### config.mk
export PLATFORM = ihp-sg13g2
export DESIGN_NAME = max7219_chain_scheduler
export DESIGN_NICKNAME = d
export VERILOG_FILES = /design/src/rtl/max7219_pkg.sv /design/src/rtl/max7219_word_tx.sv /design/src/rtl/max7219_chain_scheduler.sv
export SDC_FILE = /design/constraint.sdc
export NUM_CORES = 1
export LEC_CHECK = 0
export BUFFER_PORTS_ARGS = -buffer_cell sg13g2_buf_4
export CAP_MARGIN = 0
export CORE_MARGIN = 20
export CORE_UTILIZATION = 35
export CTS_CLUSTER_DIAMETER = 150
export CTS_CLUSTER_SIZE = 8
export DETAILED_ROUTE_END_ITERATION = 8
export PLACE_DENSITY = 0.64
export SLEW_MARGIN = 40
export SYNTH_ARGS = -nofsm -noshare
export SYNTH_HDL_FRONTEND = slang
export SYNTH_HIERARCHICAL = 1
export SYNTH_SLANG_ARGS = --single-unit
### constraint.sdc
create_clock -name clk -period 3.2 [get_ports clk]
set_clock_uncertainty 0.05 [all_clocks]
set_input_delay 0.16 -clock clk [delete_from_list [all_inputs] [get_ports clk]]
set_output_delay 0.16 -clock clk [all_outputs]
set_load 0.01 [all_outputs]
### src/rtl/max7219_pkg.sv
// Shared definitions for the MAX7219 chain scheduler: register addresses,
// scheduler states and the power-up command ROM.
package max7219_pkg;

    localparam logic [3:0] REG_NOOP      = 4'h0;
    localparam logic [3:0] REG_DIGIT0    = 4'h1;
    localparam logic [3:0] REG_DECODE    = 4'h9;
    localparam logic [3:0] REG_INTENSITY = 4'hA;
    localparam logic [3:0] REG_SCANLIM   = 4'hB;
    localparam logic [3:0] REG_SHUTDOWN  = 4'hC;
    localparam logic [3:0] REG_DISPTEST  = 4'hF;

    typedef enum logic [1:0] {
        ST_INIT,
        ST_IDLE,
        ST_INTENS,
        ST_ROWS
    } sched_state_t;

    typedef logic [15:0] cmd_t;

    localparam int INIT_LEN        = 5;
    localparam int INIT_INTENS_IDX = 3;

    // The data byte of entry INIT_INTENS_IDX is a default of zero; the scheduler
    // replaces it with its INIT_INTENSITY parameter.
    localparam cmd_t INIT_ROM [INIT_LEN] = '{
        {4'h0, REG_DISPTEST,  8'h00},
        {4'h0, REG_DECODE,    8'h00},
        {4'h0, REG_SCANLIM,   8'h07},
        {4'h0, REG_INTENSITY, 8'h00},
        {4'h0, REG_SHUTDOWN,  8'h01}
    };

endpackage

### src/rtl/max7219_word_tx.sv
// Sends one chain-wide SPI word (MSB first, sck idle low) framed by cs,
// then holds cs high for the inter-word gap before pulsing done.
module max7219_word_tx #(
    parameter int N_DEV      = 2,
    parameter int CLK_DIV    = 4,
    parameter int GAP_CYCLES = 8
) (
    input  logic                 clk,
    input  logic                 rst,
    input  logic                 start,
    input  logic [16*N_DEV-1:0]  word,
    output logic                 done,
    output logic                 busy,
    output logic                 sck,
    output logic                 mosi,
    output logic                 cs
);

    localparam int W  = 16 * N_DEV;
    localparam int CW = 16;
    localparam int BW = $clog2(W);
    localparam logic [CW-1:0] DIV_LOAD = CW'(CLK_DIV - 1);
    localparam logic [CW-1:0] GAP_LOAD = CW'((GAP_CYCLES > 0) ? GAP_CYCLES - 1 : 0);

    typedef enum logic [2:0] {TX_IDLE, TX_LEAD, TX_HIGH, TX_LOW, TX_TAIL, TX_GAP} tx_phase_t;

    tx_phase_t      phase;
    logic [CW-1:0]  cnt;
    logic [BW-1:0]  bits_left;
    logic [W-1:0]   shreg;

    // The current bit sits at the top of the shift register; it only moves on sck falls.
    assign mosi = shreg[W-1];
    assign busy = (phase != TX_IDLE);

    always_ff @(posedge clk or posedge rst) begin
        if (rst) begin
            phase     <= TX_IDLE;
            cnt       <= '0;
            bits_left <= '0;
            shreg     <= '0;
            sck       <= 1'b0;
            cs        <= 1'b1;
            done      <= 1'b0;
        end else begin
            done <= 1'b0;
            case (phase)
                TX_IDLE: begin
                    if (start) begin
                        cs        <= 1'b0;
                        shreg     <= word;
                        bits_left <= BW'(W - 1);
                        cnt       <= DIV_LOAD;
                        phase     <= TX_LEAD;
                    end
                end
                TX_LEAD, TX_LOW: begin
                    if (cnt == '0) begin
                        sck   <= 1'b1;
                        cnt   <= DIV_LOAD;
                        phase <= TX_HIGH;
                    end else begin
                        cnt <= cnt - 1'b1;
                    end
                end
                TX_HIGH: begin
                    if (cnt == '0) begin
                        sck <= 1'b0;
                        cnt <= DIV_LOAD;
                        if (bits_left == '0) begin
                            shreg <= '0;
                            phase <= TX_TAIL;
                        end else begin
                            shreg     <= {shreg[W-2:0], 1'b0};
                            bits_left <= bits_left - 1'b1;
                            phase     <= TX_LOW;
                        end
                    end else begin
                        cnt <= cnt - 1'b1;
                    end
                end
                TX_TAIL: begin
                    if (cnt == '0) begin
                        cs    <= 1'b1;
                        cnt   <= GAP_LOAD;
                        phase <= TX_GAP;
                    end else begin
                        cnt <= cnt - 1'b1;
                    end
                end
                TX_GAP: begin
                    if (cnt == '0) begin
                        done  <= 1'b1;
                        phase <= TX_IDLE;
                    end else begin
                        cnt <= cnt - 1'b1;
                    end
                end
                default: phase <= TX_IDLE;
            endcase
        end
    end

endmodule

### src/rtl/max7219_chain_scheduler.sv
// Drives a MAX7219 daisy chain: power-up configuration, then whole frames row by row,
// with intensity updates slotted strictly between frames.
//
// state     | meaning
// ST_INIT   | sending the five power-up commands
// ST_IDLE   | waiting for a frame (or about to service a pending intensity)
// ST_INTENS | sending the latest requested intensity to every device
// ST_ROWS   | streaming rows 0..7 of the latched frame
module max7219_chain_scheduler
    import max7219_pkg::*;
#(
    parameter int         N_DEV          = 2,
    parameter int         CLK_DIV        = 4,
    parameter logic [3:0] INIT_INTENSITY = 4'h8,
    parameter int         GAP_CYCLES     = 8
) (
    input  logic                 clk,
    input  logic                 rst,
    input  logic [64*N_DEV-1:0]  frame,
    input  logic                 frame_valid,
    output logic                 frame_ready,
    input  logic                 intensity_we,
    input  logic [3:0]           intensity_in,
    output logic                 init_done,
    output logic                 busy,
    output logic                 sck,
    output logic                 mosi,
    output logic                 cs
);

    localparam int W = 16 * N_DEV;

    sched_state_t         state;
    logic [64*N_DEV-1:0]  frame_buf;
    logic [2:0]           row;
    logic [2:0]           init_idx;
    logic                 pending;
    logic [3:0]           intensity;
    logic                 in_flight;
    logic                 tx_start;
    logic [W-1:0]         tx_word;
    logic                 tx_done;
    logic                 tx_busy;
    cmd_t                 init_cmd;

    function automatic logic [W-1:0] rep_cmd(input cmd_t c);
        return {N_DEV{c}};
    endfunction

    // Highest device lands in the MSBs so it is shifted out first.
    function automatic logic [W-1:0] row_word(input logic [64*N_DEV-1:0] px, input logic [2:0] r);
        logic [W-1:0] w;
        w = '0;
        for (int d = 0; d < N_DEV; d++) begin
            w[16*d +: 16] = {{4'h0, REG_DIGIT0} + {5'd0, r}, px[64*d + 8*r +: 8]};
        end
        return w;
    endfunction

    always_comb begin
        init_cmd = INIT_ROM[init_idx];
        if (init_idx == 3'(INIT_INTENS_IDX)) begin
            init_cmd = {4'h0, REG_INTENSITY, 4'h0, INIT_INTENSITY};
        end
    end

    assign busy = tx_busy | (state == ST_ROWS);

    always_ff @(posedge clk or posedge rst) begin
        if (rst) begin
            state       <= ST_INIT;
            frame_buf   <= '0;
            row         <= '0;
            init_idx    <= '0;
            pending     <= 1'b0;
            intensity   <= INIT_INTENSITY;
            in_flight   <= 1'b0;
            tx_start    <= 1'b0;
            tx_word     <= rep_cmd({4'h0, REG_NOOP, 8'h00});
            frame_ready <= 1'b0;
            init_done   <= 1'b0;
        end else begin
            tx_start <= 1'b0;
            if (intensity_we) begin
                pending   <= 1'b1;
                intensity <= intensity_in;
            end
            case (state)
                ST_INIT: begin
                    if (!in_flight) begin
                        tx_start  <= 1'b1;
                        tx_word   <= rep_cmd(init_cmd);
                        in_flight <= 1'b1;
                    end else if (tx_done) begin
                        in_flight <= 1'b0;
                        if (init_idx == 3'(INIT_LEN - 1)) begin
                            state     <= ST_IDLE;
                            init_done <= 1'b1;
                        end else begin
                            init_idx <= init_idx + 1'b1;
                        end
                    end
                end
                ST_IDLE: begin
                    // An advertised ready is always honoured, even if an intensity write races it.
                    if (frame_ready && frame_valid) begin
                        frame_buf   <= frame;
                        row         <= '0;
                        tx_start    <= 1'b1;
                        tx_word     <= row_word(frame, 3'd0);
                        in_flight   <= 1'b1;
                        frame_ready <= 1'b0;
                        state       <= ST_ROWS;
                    end else if (pending) begin
                        frame_ready <= 1'b0;
                        state       <= ST_INTENS;
                    end else begin
                        frame_ready <= !intensity_we;
                    end
                end
                ST_INTENS: begin
                    if (!in_flight) begin
                        tx_start  <= 1'b1;
                        tx_word   <= rep_cmd({4'h0, REG_INTENSITY, 4'h0, intensity});
                        in_flight <= 1'b1;
                        if (!intensity_we) begin
                            pending <= 1'b0;
                        end
                    end else if (tx_done) begin
                        in_flight <= 1'b0;
                        state     <= ST_IDLE;
                    end
                end
                ST_ROWS: begin
                    if (!in_flight) begin
                        tx_start  <= 1'b1;
                        tx_word   <= row_word(frame_buf, row);
                        in_flight <= 1'b1;
                    end else if (tx_done) begin
                        in_flight <= 1'b0;
                        if (row == 3'd7) begin
                            state <= ST_IDLE;
                        end else begin
                            row <= row + 1'b1;
                        end
                    end
                end
                default: state <= ST_INIT;
            endcase
        end
    end

    max7219_word_tx #(
        .N_DEV      (N_DEV),
        .CLK_DIV    (CLK_DIV),
        .GAP_CYCLES (GAP_CYCLES)
    ) u_word_tx (
        .clk   (clk),
        .rst   (rst),
        .start (tx_start),
        .word  (tx_word),
        .done  (tx_done),
        .busy  (tx_busy),
        .sck   (sck),
        .mosi  (mosi),
        .cs    (cs)
    );

endmodule

==> run_summary.xml <==
<?xml version="1.0" encoding="UTF-8"?>
<metrics>
  <group name="logic_synthesis">
    <metric name="yosys_warnings" unit="">4</metric>
    <metric name="ys_types" unit="">38</metric>
    <metric name="synth_top_cells_by_area" unit="">dfrbpq_1 (54%), mux2_1 (16%), o21ai_1 (4.3%)</metric>
    <metric name="synth_top_cell_by_area" unit="">dfrbpq_1</metric>
    <metric name="ys_ff_latch" unit="">224</metric>
    <metric name="dominantRegCellSynth" unit="">dfrbpq_1</metric>
    <metric name="syn_area_per_cell" unit="um^2">21.17</metric>
    <metric name="post_synth_inst_count" unit="">960</metric>
    <metric name="syn-cell-area" unit="um^2">20320</metric>
    <metric name="synth_top_area_share" unit="">0.5400</metric>
    <metric name="synth-seq-area-share" unit="">0.5400</metric>
  </group>
  <group name="sta">
    <metric name="fin_hold_ws" unit="ps">22.30</metric>
    <metric name="hold_violations" unit="">0</metric>
    <metric name="final_max_slew_viol_count" unit="">0</metric>
    <metric name="period_minus_slack" unit="ps">2042</metric>
    <metric name="achievable-frequency" unit="GHz">0.4898</metric>
    <metric name="postLayoutSetupSlackWorst" unit="ps">1158</metric>
    <metric name="worst-slew-pin-transition" unit="ps">411.5</metric>
    <metric name="grt_setup_unrepaired" unit="">false</metric>
    <metric name="setup_viol_count_final" unit="">0</metric>
    <metric name="timing.setup.tns" unit="ps">0</metric>
    <metric name="fanout_violations" unit="">0</metric>
    <metric name="max_slew_margin" unit="">0.8359</metric>
    <metric name="finalCritPeriodShare" unit="">0.6381</metric>
  </group>
  <group name="final_layout">
    <metric name="cell_area_after_layout" unit="um^2">25520</metric>
    <metric name="number_of_filler_instances_in_the_final_layout" unit="">3188</metric>
    <metric name="num-nets-final" unit="">1454</metric>
    <metric name="layout-drive-gt1-share" unit="">0.1413</metric>
    <metric name="antenna_cells_inserted" unit="">0</metric>
    <metric name="syn2layout_area_growth" unit="%">25.55</metric>
  </group>
  <group name="critical_path">
    <metric name="path_class" unit="">flop to flop</metric>
    <metric name="cell_depth_of_the_worst_flop_to_flop_path" unit="">9</metric>
    <metric name="critical-path-top-delay-family" unit="">simple AND/OR/NAND/NOR gates</metric>
    <metric name="critical_path.max_fanout" unit="">8</metric>
    <metric name="critical_path.max_stage_delay" unit="ps">390</metric>
    <metric name="reg2reg_slack" unit="ps">1160</metric>
    <metric name="critPathSlowestCell" unit="">nand4_1</metric>
    <metric name="timing.critical_path.buf_inv" unit="">4</metric>
    <metric name="required" unit="ps">3320</metric>
    <metric name="critical_path.most_common_cell" unit="">buf_1</metric>
    <metric name="endpoint_kind" unit="">flop</metric>
    <metric name="critical_path.startpoint_type" unit="">flop</metric>
    <metric name="worstPathArrival" unit="ps">2160</metric>
    <metric name="cp_num_cells" unit="">9</metric>
    <metric name="crit_path_cell_trace" unit="">nor4_2, nand4_1, nor2_2, a22oi_1, buf_1, buf_1, buf_1, buf_1, o21ai_1</metric>
  </group>
  <group name="cts">
    <metric name="cts_max_path_bufs" unit="">3</metric>
    <metric name="number_of_levels_in_the_clock_h_tree" unit="">2</metric>
    <metric name="cts_tree" unit="">done</metric>
    <metric name="worst_setup_hold_path_clk_slew" unit="ps">30</metric>
    <metric name="tritoncts_num_sinks" unit="">224</metric>
    <metric name="post_cts_resize_count" unit="">0</metric>
    <metric name="cts_inserted_buffers" unit="">33</metric>
    <metric name="insertion_delay" unit="ps">300</metric>
    <metric name="count_of_buffers_added_by_post_cts_timing_repair_for_setup" unit="">0</metric>
    <metric name="hold_buffers" unit="">124</metric>
    <metric name="ctsRootBufferMaster" unit="">buf_8</metric>
  </group>
  <group name="global_routing">
    <metric name="number_of_global_route_vias_before_repair" unit="">8862</metric>
    <metric name="grt_first_pass_wirelength" unit="um">62450</metric>
    <metric name="antenna_found_initial" unit="">0</metric>
    <metric name="grt_start_max_net_pins" unit="">9</metric>
    <metric name="globalRouteOverflowTotal" unit="">0</metric>
    <metric name="groute.usage.overall" unit="">0.06621</metric>
  </group>
  <group name="placed_design">
    <metric name="routabilityCongestion" unit="">0.5525</metric>
    <metric name="dpl_hpwl" unit="um">30030</metric>
    <metric name="place_worst_setup_slack" unit="ps">1176</metric>
    <metric name="placement.io_buffers" unit="">141</metric>
    <metric name="place_area" unit="um^2">21940</metric>
  </group>
  <group name="routing">
    <metric name="antenna_violating_nets_post_route" unit="">0</metric>
    <metric name="total_iterations_of_the_first_detailed_routing_run" unit="">5</metric>
    <metric name="num_vias" unit="">8236</metric>
    <metric name="routed_wire_length_per_instance" unit="um">30.76</metric>
    <metric name="initialDrtViolationCount" unit="">361</metric>
    <metric name="drc_viols" unit="">0</metric>
    <metric name="drt_wl_total" unit="um">40480</metric>
    <metric name="routed_via_density" unit="">6.258</metric>
  </group>
  <group name="power">
    <metric name="cellPowerDensity" unit="nW/um^2">240.6</metric>
    <metric name="vdd_drop_max" unit="mV">4.677</metric>
    <metric name="static-leakage-power" unit="nW">2209</metric>
  </group>
  <group name="floorplanning">
    <metric name="die_w" unit="um">281.0</metric>
    <metric name="number_of_rows_created_at_floorplan" unit="">63</metric>
    <metric name="total_die_area" unit="um^2">78940</metric>
    <metric name="floorplan.io_pins" unit="">142</metric>
    <metric name="die_y" unit="um">281.0</metric>
    <metric name="floorplan.core_area" unit="um^2">57270</metric>
    <metric name="n_tap_cell" unit="">0</metric>
    <metric name="start_util" unit="">0.3549</metric>
  </group>
  <group name="run_status">
    <metric name="status" unit="">completed</metric>
  </group>
  <group name="worst_hold_path">
    <metric name="hold_class" unit="">input port to flop</metric>
    <metric name="worst_hold_path.num_cells" unit="">2</metric>
  </group>
  <group name="flow_run">
    <metric name="timing.max_cap.violations" unit="">0</metric>
  </group>
</metrics>
-- flip-flops by register name, summed over array words and instances (netlist names), 2 cells and up --
signal	count
frame_buf	128
u_word_tx/shreg	32
tx_word	20
u_word_tx/cnt	16
u_word_tx/bits_left	5
intensity	4
init_idx	3
row	3
u_word_tx/phase	3
state	2
-- where the power goes --
group          switching, mW  internal, mW
registers            0.00258          3.71
logic                 0.0899         0.179
clock network          0.776          1.38
total                  0.868          5.27
-- placed cells by master, fill, tap and decap left out, types with 14 or more instances in the layout --
| master | count |
|---|---|
| buf_16 | 28 |
| mux2_1 | 178 |
| nor3_1 | 17 |
| inv_1 | 32 |
| buf_4 | 141 |
| nand2_1 | 63 |
| a21oi_1 | 19 |
| buf_1 | 116 |
| dfrbpq_1 | 224 |
| nand2b_1 | 14 |
| and2_1 | 37 |
| dlygate4sd3_1 | 134 |
| nor2_1 | 48 |
| o21ai_1 | 97 |
| a22oi_1 | 66 |
-- stage by stage --
stage | cells | total power [mW] | utilization
global placement | 1149 | 3.905 | 0.3831
global route | 1316 | 6.272 | 0.4456
detailed placement | 1149 | 3.906 | 0.3831
finish | 1316 | 6.139 | 0.4456
CTS | 1306 | 6.153 | 0.4427
floorplan | 967 | 3.789 | -
-- cell usage after synthesis (all sizes together), types with 2 or more instances --
library cell / instances
inv: 34
o21ai: 97
nand4: 2
nand3: 6
mux2: 178
a21o: 9
xnor2: 3
a21oi: 19
nor2: 51
nor3: 18
nor4: 4
dfrbpq: 224
nand3b: 8
a221oi: 3
or3: 4
or4: 9
nand2b: 15
a22oi: 66
or2: 9
buf: 75
xor2: 2
and2: 37
nor2b: 8
nand2: 64
mux4: 13
-- cells by family (layout without fill, tap and decap cells) --
group | after synthesis | count (layout) | synth area share
mux | 191 | 191 | 0.1833
flops | 224 | 224 | 0.5400
simple gates | 236 | 236 | 0.1036
buf+inv | 109 | 458 | 0.07438
other cells | 1 | 8 | 0.0003572
compound gates | 194 | 194 | 0.09479
xor+xnor | 5 | 5 | 0.003572
-- path summary, 6_finish.rpt --
kind	start	to
worst max-delay path	u_word_tx/cnt[3]$_DFFE_PP0P_	u_word_tx/shreg[20]$_DFFE_PP0P_
worst min register to register	u_word_tx/shreg[28]$_DFFE_PP0P_	u_word_tx/shreg[28]$_DFFE_PP0P_
worst max register to register	u_word_tx/cnt[3]$_DFFE_PP0P_	u_word_tx/shreg[20]$_DFFE_PP0P_
max in group asynchronous	rst	frame_buf[33]$_DFFE_PP0P_
worst min-delay path	frame[2]	frame_buf[2]$_DFFE_PP0P_
min in group asynchronous	rst	u_word_tx/cs$_DFFE_PP1P_
-- layer usage --
layer   up-vias  wire (um)  global-route usage
Metal5        -          0                   0
Metal4        0        637           0.0004337
Metal3       98      18150              0.1065
Metal2     3834      21690              0.1640
Metal1     4304          -                   -
-- area by class of cell --
| cell class | count | area (um^2) | area share |
|---|---|---|---|
| Sequential cell | 224 | 10970 | 0.4301 |
| Multi-Input combinational cell | 626 | 7831 | 0.3069 |
| Timing Repair Buffer | 391 | 5077 | 0.1990 |
| Clock buffer | 33 | 1388 | 0.05440 |
| Inverter | 34 | 188.7 | 0.007395 |
| Tie cell | 8 | 58.06 | 0.002275 |
No activity file was read; power rests on OpenSTA's default activity.
